==> config.mk <==
export PLATFORM = asap7
export DESIGN_NAME = sad_tree_min
export DESIGN_NICKNAME = d
export VERILOG_FILES = /design/src/rtl/sad_tree_min.sv
export SDC_FILE = /design/constraint.sdc
export NUM_CORES = 1
export LEC_CHECK = 0
export CAP_MARGIN = 20
export CORE_AREA = 1.5 1.5 12.8 17.5
export CORNER = TC
export CTS_CLUSTER_SIZE = 25
export DETAILED_ROUTE_END_ITERATION = 7
export DIE_AREA = 0 0 14.3 19
export DONT_BUFFER_PORTS = 1
export MAX_ROUTING_LAYER = M5
export PLACE_DENSITY = 0.69
export SETUP_SLACK_MARGIN = 20.0
export SYNTH_ARGS = -nofsm -noshare
export SYNTH_HDL_FRONTEND = slang
export SYNTH_SLANG_ARGS = --single-unit
==> constraint.sdc <==
# times in ps, capacitances in fF
create_clock -name clk -period 895 [get_ports clk]
set_clock_uncertainty 20 [all_clocks]
set_input_delay 179 -clock clk [delete_from_list [all_inputs] [get_ports clk]]
set_output_delay 179 -clock clk [all_outputs]
set_load 3 [all_outputs]
==> src/rtl/sad_tree_min.sv <==
// =============================================================================
// Module      : sad_tree_min
// Description : Row adder tree, per-candidate SAD accumulator and min tracker.
// Revision    : 1.0 - initial release
// =============================================================================
`default_nettype none

module sad_tree_min #(
    parameter int PIXEL    = 8,
    parameter int NUM_PE   = 8,
    parameter int ROWS     = 8,
    parameter int NUM_CAND = 64,
    parameter int SAD_W    = PIXEL + $clog2(NUM_PE) + $clog2(ROWS),
    parameter int IDX_W    = (NUM_CAND > 1) ? $clog2(NUM_CAND) : 1
) (
    input  logic                    clk,
    input  logic                    rst_n,
    input  logic                    search_start,
    input  logic                    abs_valid,
    input  logic [NUM_PE*PIXEL-1:0] abs_in,
    output logic                    busy,
    output logic                    sad_valid,
    output logic [SAD_W-1:0]        sad_out,
    output logic [IDX_W-1:0]        sad_idx,
    output logic [SAD_W-1:0]        best_sad,
    output logic [IDX_W-1:0]        best_idx,
    output logic                    done
);

    localparam int TREE_W = PIXEL + $clog2(NUM_PE);
    localparam int ROW_W  = (ROWS > 1) ? $clog2(ROWS) : 1;

    localparam logic [1:0] c_IDLE = 2'd0;
    localparam logic [1:0] c_RUN  = 2'd1;
    localparam logic [1:0] c_DONE = 2'd2;

    localparam logic [ROW_W-1:0] c_LAST_ROW  = ROW_W'(ROWS - 1);
    localparam logic [IDX_W-1:0] c_LAST_CAND = IDX_W'(NUM_CAND - 1);

    logic [1:0]        r_state;
    logic [1:0]        w_state_next;
    logic [TREE_W-1:0] w_lvl [NUM_PE];
    logic [TREE_W-1:0] w_tree_sum;
    logic [TREE_W-1:0] r_tree_sum;
    logic              r_tree_valid;
    logic [SAD_W-1:0]  r_acc;
    logic [SAD_W-1:0]  w_acc_sum;
    logic [ROW_W-1:0]  r_row_cnt;
    logic [IDX_W-1:0]  r_cand_cnt;
    logic              w_running;
    logic              w_last_cand;

    // Pairwise reduction: stride doubles each level, partial sums land in lane 0.
    always_comb begin
        for (int k = 0; k < NUM_PE; k++) begin
            w_lvl[k] = TREE_W'(abs_in[k*PIXEL +: PIXEL]);
        end
        for (int s = 1; s < NUM_PE; s = s * 2) begin
            for (int k = 0; k + s < NUM_PE; k = k + 2 * s) begin
                w_lvl[k] = w_lvl[k] + w_lvl[k+s];
            end
        end
        w_tree_sum = w_lvl[0];
    end

    assign w_running   = (r_state == c_RUN);
    assign w_acc_sum   = r_acc + SAD_W'(r_tree_sum);
    assign w_last_cand = w_running && r_sad_valid_q() && (r_cand_cnt == c_LAST_CAND);

    function automatic logic r_sad_valid_q();
        return sad_valid;
    endfunction

    always_ff @(posedge clk or negedge rst_n) begin
        if (!rst_n) begin
            r_state <= c_IDLE;
        end else begin
            r_state <= w_state_next;
        end
    end

    always_comb begin
        w_state_next = r_state;
        case (r_state)
            c_IDLE:  if (search_start) w_state_next = c_RUN;
            c_RUN:   if (w_last_cand) w_state_next = c_DONE;
            c_DONE:  w_state_next = c_IDLE;
            default: w_state_next = c_IDLE;
        endcase
        if (search_start) begin
            w_state_next = c_RUN;
        end
    end

    always_comb begin
        busy = (r_state == c_RUN);
        done = (r_state == c_DONE);
    end

    always_ff @(posedge clk or negedge rst_n) begin
        if (!rst_n) begin
            r_tree_valid <= 1'b0;
            r_tree_sum   <= '0;
            r_acc        <= '0;
            r_row_cnt    <= '0;
            r_cand_cnt   <= '0;
            sad_valid    <= 1'b0;
            sad_out      <= '0;
            sad_idx      <= '0;
            best_sad     <= '1;
            best_idx     <= '0;
        end else if (search_start) begin
            // sad_out/sad_idx keep the last result; only in-flight flags drop.
            r_tree_valid <= 1'b0;
            r_acc        <= '0;
            r_row_cnt    <= '0;
            r_cand_cnt   <= '0;
            sad_valid    <= 1'b0;
            best_sad     <= '1;
            best_idx     <= '0;
        end else begin
            r_tree_valid <= w_running && abs_valid;
            if (w_running && abs_valid) begin
                r_tree_sum <= w_tree_sum;
            end

            sad_valid <= 1'b0;
            if (w_running && r_tree_valid) begin
                if (r_row_cnt == c_LAST_ROW) begin
                    sad_out   <= w_acc_sum;
                    sad_idx   <= r_cand_cnt;
                    sad_valid <= 1'b1;
                    r_acc     <= '0;
                    r_row_cnt <= '0;
                end else begin
                    r_acc     <= w_acc_sum;
                    r_row_cnt <= r_row_cnt + 1'b1;
                end
            end

            // Strict compare keeps the earliest candidate on ties.
            if (w_running && sad_valid) begin
                if (sad_out < best_sad) begin
                    best_sad <= sad_out;
                    best_idx <= sad_idx;
                end
                r_cand_cnt <= (r_cand_cnt == c_LAST_CAND) ? '0 : r_cand_cnt + 1'b1;
            end
        end
    end

endmodule

`default_nettype wire

==> flow_summary.yaml, run 1 <==
grt:
  grt_max_degree: 79
  grtUsageTotal_pct: 8.25
  grt-ovfl-total: 0
  grt_pass1_vias: 4845
  grt_pass1_wl_mm: 2.28
pwr:
  power_density_nw_per_um2: 5370
  worst_ir_drop_vdd_v: 0.00190
  p_int_uw: 285
  p_clk_share_pct: 15.0
  p_seq_share_pct: 24.0
  p_sw_share_pct: 38.1
  power.share.combinational_pct: 61.0
  switchingPower_uw: 175
  leakage_nw: 54.2
floorplanning:
  die_w_um: 14.3
  initial_core_util_pct: 44.4
  rows: 58
  core_um2: 177
  dieArea_um2: 272
  num_io_pins: 111
  die_h_um: 19
clock_tree:
  cts_buffer_depth: 2
  cts_tree: "done"
  cts_root_buf: "BUFx4"
  cts_setup_buffers: 0
  cts-buffers-inserted: 9
  insertion_delay_ps: 64
  htreeDepth: 3
  clock_sinks: 78
  cts_resized: 0
  clk_pin_slew_ps: 22
  cts_hold_buf: 0
yosys:
  syn_area_um2: 78.5
  synth_seq_cells: 78
  synth.distinct_cells: 37
  avgSynthCellArea_um2: 0.138
  synth_top_area_share_pct: 37.7
  seq_area_frac_synth_pct: 37.7
  synth_area_leaders: "DFFASRHQNx1 (38%), FAx1 (14%), INVx1 (7.9%)"
  yosysTopAreaCell: "DFFASRHQNx1"
  synth_warnings: 1
  synth_cells: 569
worst_setup_path:
  r2r_end: "sad_out[13]"
  r2r-start: "r_tree_sum[0]"
  crit_arrival_ps: 728
  path_max_fanout: 3
  worst-r2r-cell-count: 16
  endpoint_kind: "flip-flop"
  required_ps: 917
  crit_type: "primary input to flip-flop"
  rrSetupSlack_ps: 309
  cp-start-kind: "primary input"
timing:
  hold_ws_ps: 37.8
  rsz0062_at_grt: "false"
  post-route-min-period_ps: 706
  relSlewSlack_pct: 49.4
  drv_slew: 0
  fin_setup_tns_ps: 0
  setup_viol: 0
  fin_crit_sh_pct: 78.9
  worst_pin_slew_ps: 162
  max_freq_mhz: 1420
  hold_viol_final: 0
placement:
  port_buffers: 0
  dp_hpwl_mm: 1.15
  gp_congestion: 0.616
layout:
  antenna_cells: 0
  area_delta_synth_final_pct: 9.18
  multiInputGateArea_um2: 40.8
  drive_gt1_share_pct: 24.6
  nNetsFinal: 762
  register_area_um2: 29.6
  n_fill_cell: 876
worst_hold_path:
  hold-path-cell-count: 1
  worstHoldEndpoint: "r_acc[7]"
  hp-start: "r_acc[7]"
  hp-class: "flip-flop to flip-flop"
drt:
  wl_per_cell_um: 1.80
  wirelength_mm: 1.37
  route.detailed.drc: 0
  vias: 4776
  via_per_inst: 6.27
  drtPass1Iterations: 6
  ant_nets: 0
  drt_iter0_markers: 137
run:
  max-cap-violations: 0
run_status:
  status: "finished clean"
==> cells in the mapped netlist, drive strengths merged <==
cell         n
XNOR2       17
FA          52
AOI22        3
AOI21        4
NOR2         8
MAJ         23
OA21        30
OAI22        8
BUF         16
INV        148
OR2         10
OA31         1
AO221        1
DFFASRHQN   78
OR4          1
XOR2        20
AO22         3
AND3         7
NAND2       28
AO32         3
OA22         1
TIEHI        1
AO222        1
OR3         25
AND2        15
AO211        1
OAI21        7
AO21        50
OA211        7
==> worst max-delay path: stages <==
cell,delay [ps]
INVx1,10
FAx1,42
INVx1,19
FAx1,42
INVx1,19
FAx1,67
FAx1,95
INVx1,25
FAx1,28
MAJx2,35
MAJx2,31
MAJx2,30
MAJx2,30
OA211x2,36
OA21x2,26
AOI21x1,12
==> metal layers <==
metal / track usage [%] / vias up / wire length, um
M1: - / 1724 / -
M2: 12.9 / 2709 / 458
M3: 13.5 / 305 / 724
M4: 2.48 / 38 / 150
M5: 1.95 / 0 / 40
M6: - / 0 / 0
M7: - / - / 0
==> registers in the layout, summed over array words and instances (netlist names), 2 cells and up <==
signal      count
best_idx        6
best_sad       14
r_acc          14
r_cand_cnt      6
r_row_cnt       3
r_state         2
r_tree_sum     11
sad_idx         6
sad_out        14
==> metrics by stage <==
stage | area, um^2 | cells | utilization (%) | total power [mW] | worst slack, ps
2_1_floorplan | 81.8 | 646 | - | 0.376 | 147
3_3_place_gp | 83.9 | 747 | 47.5 | 0.390 | 125
3_5_place_dp | 83.9 | 747 | 47.5 | 0.395 | 113
4_1_cts | 85.7 | 762 | 48.5 | 0.463 | 185
5_1_grt | 85.7 | 762 | 48.5 | 0.480 | 162
6_report | 85.7 | 762 | 48.5 | 0.460 | 189
==> power groups by stage <==
stage	clock (mW)	combinational, mW	sequential (mW)
2_1_floorplan	0	0.266	0.111
3_3_place_gp	0	0.278	0.112
3_5_place_dp	0	0.282	0.113
4_1_cts	0.0697	0.283	0.110
5_1_grt	0.0728	0.295	0.111
6_report	0.0690	0.281	0.110
==> placed cells by master, fill, tap and decap left out, drive strengths merged, types with 10 or more instances in the layout <==
cell,Yosys,final
BUF,16,14
FA,52,52
OA21,30,30
MAJ,23,23
TIEHI,1,78
DFFASRHQN,78,78
OR3,25,25
XOR2,20,20
NAND2,28,28
XNOR2,17,17
INV,148,150
OR2,10,10
AO21,50,50
AND2,15,15
==> how the worst max path moves through the flow <==
stage / startpoint / end / slack [ps] / cells after the start
floorplan: abs_in[34] / r_tree_sum[10] / 147 / 16
global placement: abs_in[35] / r_tree_sum[10] / 125 / 16
detailed placement: abs_in[34] / r_tree_sum[10] / 113 / 16
CTS: abs_in[34] / r_tree_sum[10] / 185 / 16
global route: abs_in[35] / r_tree_sum[10] / 162 / 16
finish: abs_in[35] / r_tree_sum[10] / 189 / 16
==> cells by family after synthesis <==
family / share of synthesized area (%)
buffers and inverters: 10.3
AOI/OAI and AO/OA: 16.5
and+or+nand+nor: 10.6
DFF: 37.7
adders and majority gates: 17.4
xor gates and xnor gates: 7.56
other: 0.0557
==> area by class of cell <==
cell class	instances	share of cell area, %
tie cells	78	3.98
flip-flops and latches	78	34.5
repair buffers	1	0.102
clock buffers	13	1.92
multi-input cells	326	47.6
clock inverters	2	0.187
well taps	116	3.95
inverters	148	7.71
No activity file was read; power rests on OpenSTA's default activity.
==> run 2, diff against run 1 <==
- ABC_AREA: not set -> 1
- CORE_AREA: 1.5 1.5 12.8 17.5 -> 1.5 1.5 13.1 17.9
- DIE_AREA: 0 0 14.3 19 -> 0 0 14.6 19.4
- PLACE_DENSITY: 0.69 -> 0.71
- clock period: 895 -> 641 ps (I/O delays scaled with it)
==> flow_summary.yaml, run 2 <==
yosys:
  synth_seq_cells: 78
  synth_top_area_share_pct: 35.9
  syn_area_um2: 82.3
  synthArstFlopShare_pct: 100
  yosysTopAreaCell: "DFFASRHQNx1"
  synth_area_leaders: "DFFASRHQNx1 (36%), FAx1 (13%), INVx1 (9.0%)"
  yosys-top-cells-count: "INVx1 (169), DFFASRHQNx1 (78), NOR2x1 (65), FAx1 (52), NAND2x1 (52)"
  yosysMostFrequentCell: "INVx1"
  avgSynthCellArea_um2: 0.128
  synth_flop_cell: "DFFASRHQNx1"
  synth-adder-area-share_pct: 13.1
  synth_comb_area_leader: "simple AND/OR/NAND/NOR gates"
  synth_cells: 642
  synth.distinct_cells: 31
  synthSimpleGateAreaFrac_pct: 18.0
  synth_compound_area_share_pct: 16.3
  seq_area_frac_synth_pct: 35.9
  yosys.area_share.xor_xnor_pct: 4.29
  synth_warnings: 1
placement:
  place_inst: 824
  port_buffers: 0
  gp_congestion: 0.603
  dp_hpwl_mm: 1.13
drt:
  ant_nets: 0
  route.detailed.drc: 0
  vias: 4963
  drtPass1Iterations: 4
  wl_per_cell_um: 1.63
  drt_iter0_markers: 120
  via_per_inst: 5.91
  wirelength_mm: 1.37
worst_hold_path:
  hp-class: "primary input to async pin"
floorplanning:
  dieArea_um2: 283
  num_io_pins: 111
  core_um2: 187
  rows: 60
  initial_core_util_pct: 44.0
  die_w_um: 14.6
  die_h_um: 19.4
clock_tree:
  clock_sinks: 78
  cts_setup_buffers: 0
  cts_hold_buf: 0
  cts-buffers-inserted: 9
  cts_buffer_depth: 2
  cts_tree: "done"
  htreeDepth: 3
  cts_resized: 0
  insertion_delay_ps: 66
  cts_root_buf: "BUFx4"
  clk_pin_slew_ps: 29
grt:
  grt_pass1_wl_mm: 2.29
  grt_max_degree: 79
  grtUsageTotal_pct: 7.97
  grt_pass1_vias: 4902
  grt-ovfl-total: 0
timing:
  fin_setup_tns_ps: 0
  max_freq_mhz: 1700
  post-route-min-period_ps: 587
  worst_pin_slew_ps: 245
  relSlewSlack_pct: 23.4
  hold_ws_ps: 14.5
  setup_viol: 0
  rsz0062_at_grt: "false"
  drv_slew: 0
  fin_crit_sh_pct: 91.6
  hold_viol_final: 0
worst_setup_path:
  crit_type: "primary input to flip-flop"
  required_ps: 662
  cp-start-kind: "primary input"
  cp_common_cell: "FAx1"
  max_stage_delay_ps: 90
  endpoint_kind: "flip-flop"
  crit_chain: "FAx1 -> FAx1 -> INVx1 -> FAx1 -> FAx1 -> NOR2x1 -> FAx1 -> OR3x1 -> NAND2x1 -> NAND2x1 -> AO21x1 -> OA21x2 -> OAI22x1"
  path_max_fanout: 3
  cp_slowest_cell: "FAx1"
  crit_arrival_ps: 608
pwr:
  p_clk_share_pct: 15.6
  p_sw_share_pct: 45.1
  worst_ir_drop_vdd_v: 0.00232
  switchingPower_uw: 262
  p_int_uw: 319
  power.share.combinational_pct: 59.8
  power_density_nw_per_um2: 6480
  p_total_uw: 581
  leakage_nw: 56.0
  p_seq_share_pct: 24.6
layout:
  nNetsFinal: 835
  n_fill_cell: 1004
  register_area_um2: 29.6
  final_util_pct: 47.9
  layout_commonest_cell: "INVx1"
  area_delta_synth_final_pct: 8.96
  antenna_cells: 0
  reg_top3: "best_sad x14, r_acc x14, sad_out x14"
  fin_cells: 840
  drive_gt1_share_pct: 13.6
  multiInputGateArea_um2: 42.5
  layout_common_cells: "INVx1 (166), DFFASRHQNx1 (78), TIEHIx1 (78), NOR2x1 (65)"
run_status:
  status: "finished clean"
run:
  max-cap-violations: 0
run 2: cell count changes after synthesis, moves of 12 or more:
cell     before  now
INVx2         4   16
OR3x1        25    7
NAND2x1      28   52
INVx1       142  169
NOR2x1        7   65
AOI21x1       4   24
MAJx2        23    1
OA21x2       30   16
OAI21x1       7   20
AO21x1       40   28
run 2: cell type report:
cell class	instances	share of cell area [%]
multi-input combinational	356	47.4
tie	78	3.80
sequential	78	33.0
timing repair buffer	4	0.520
inverter	188	9.57
clock buffer	10	1.22
clock inverter	6	0.618
tap	120	3.90
run 2: critical path, delay by kind of cell:
kind / cells / cell delay [ps]
AOI/OAI and AO/OA: 3 / 69
adders and majority gates: 5 / 286
buffers and inverters: 1 / 22
and+or+nand+nor: 4 / 102
run 2: worst paths after layout:
| path | slack (ps) | start | end | depth (start not counted) |
|---|---|---|---|---|
| hold / removal | 15 | rst_n | best_idx[3] | 0 |
| setup / recovery | 54 | abs_in[10] | r_tree_sum[10] | 13 |
| max in group asynchronous | 513 | rst_n | best_sad[3] | 0 |
| setup reg to reg | 121 | r_tree_sum[0] | sad_out[13] | 16 |
| hold reg to reg | 38 | r_tree_sum[1] | r_tree_sum[1] | 1 |
| min in group clk | 38 | r_tree_sum[1] | r_tree_sum[1] | 1 |
run 2: layer usage:
metal / global-route usage [%] / share of wire, % / routed length, um / vias up
M2: 13.3 / 36 / 492 / 2779
M4: 1.99 / 9.0 / 123 / 51
M1: - / - / - / 1883
M6: - / 0 / 0 / 0
M5: 2.10 / 4.4 / 60 / 0
M7: - / 0 / 0 / -
M3: 12.5 / 51 / 694 / 250
run 2: logic make-up (layout without fill, tap and decap cells):
| family | after synthesis | in the layout |
|---|---|---|
| buf+inv | 207 | 208 |
| compound gates | 120 | 120 |
| xor+xnor | 22 | 22 |
| other cells | 1 | 78 |
| flops | 78 | 78 |
| simple gates | 161 | 161 |
| fa+ha+maj | 53 | 53 |
run 2: through the flow:
| stage | setup slack (ps) | instance area [um^2] |
|---|---|---|
| floorplan | 7.81 | 85.7 |
| CTS | 53.4 | 89.7 |
| global route | 30.7 | 89.7 |
| finish | 53.8 | 89.7 |
| global placement | -1.31 | 87.9 |
| detailed placement | -14.7 | 88.1 |
run 2: power groups by stage:
stage | Clock, mW | Sequential [mW] | Combinational [mW]
floorplan | 0 | 0.145 | 0.325
detailed placement | 0 | 0.147 | 0.351
finish | 0.0904 | 0.143 | 0.348
global placement | 0 | 0.146 | 0.348
global route | 0.0960 | 0.144 | 0.369
CTS | 0.0918 | 0.143 | 0.351
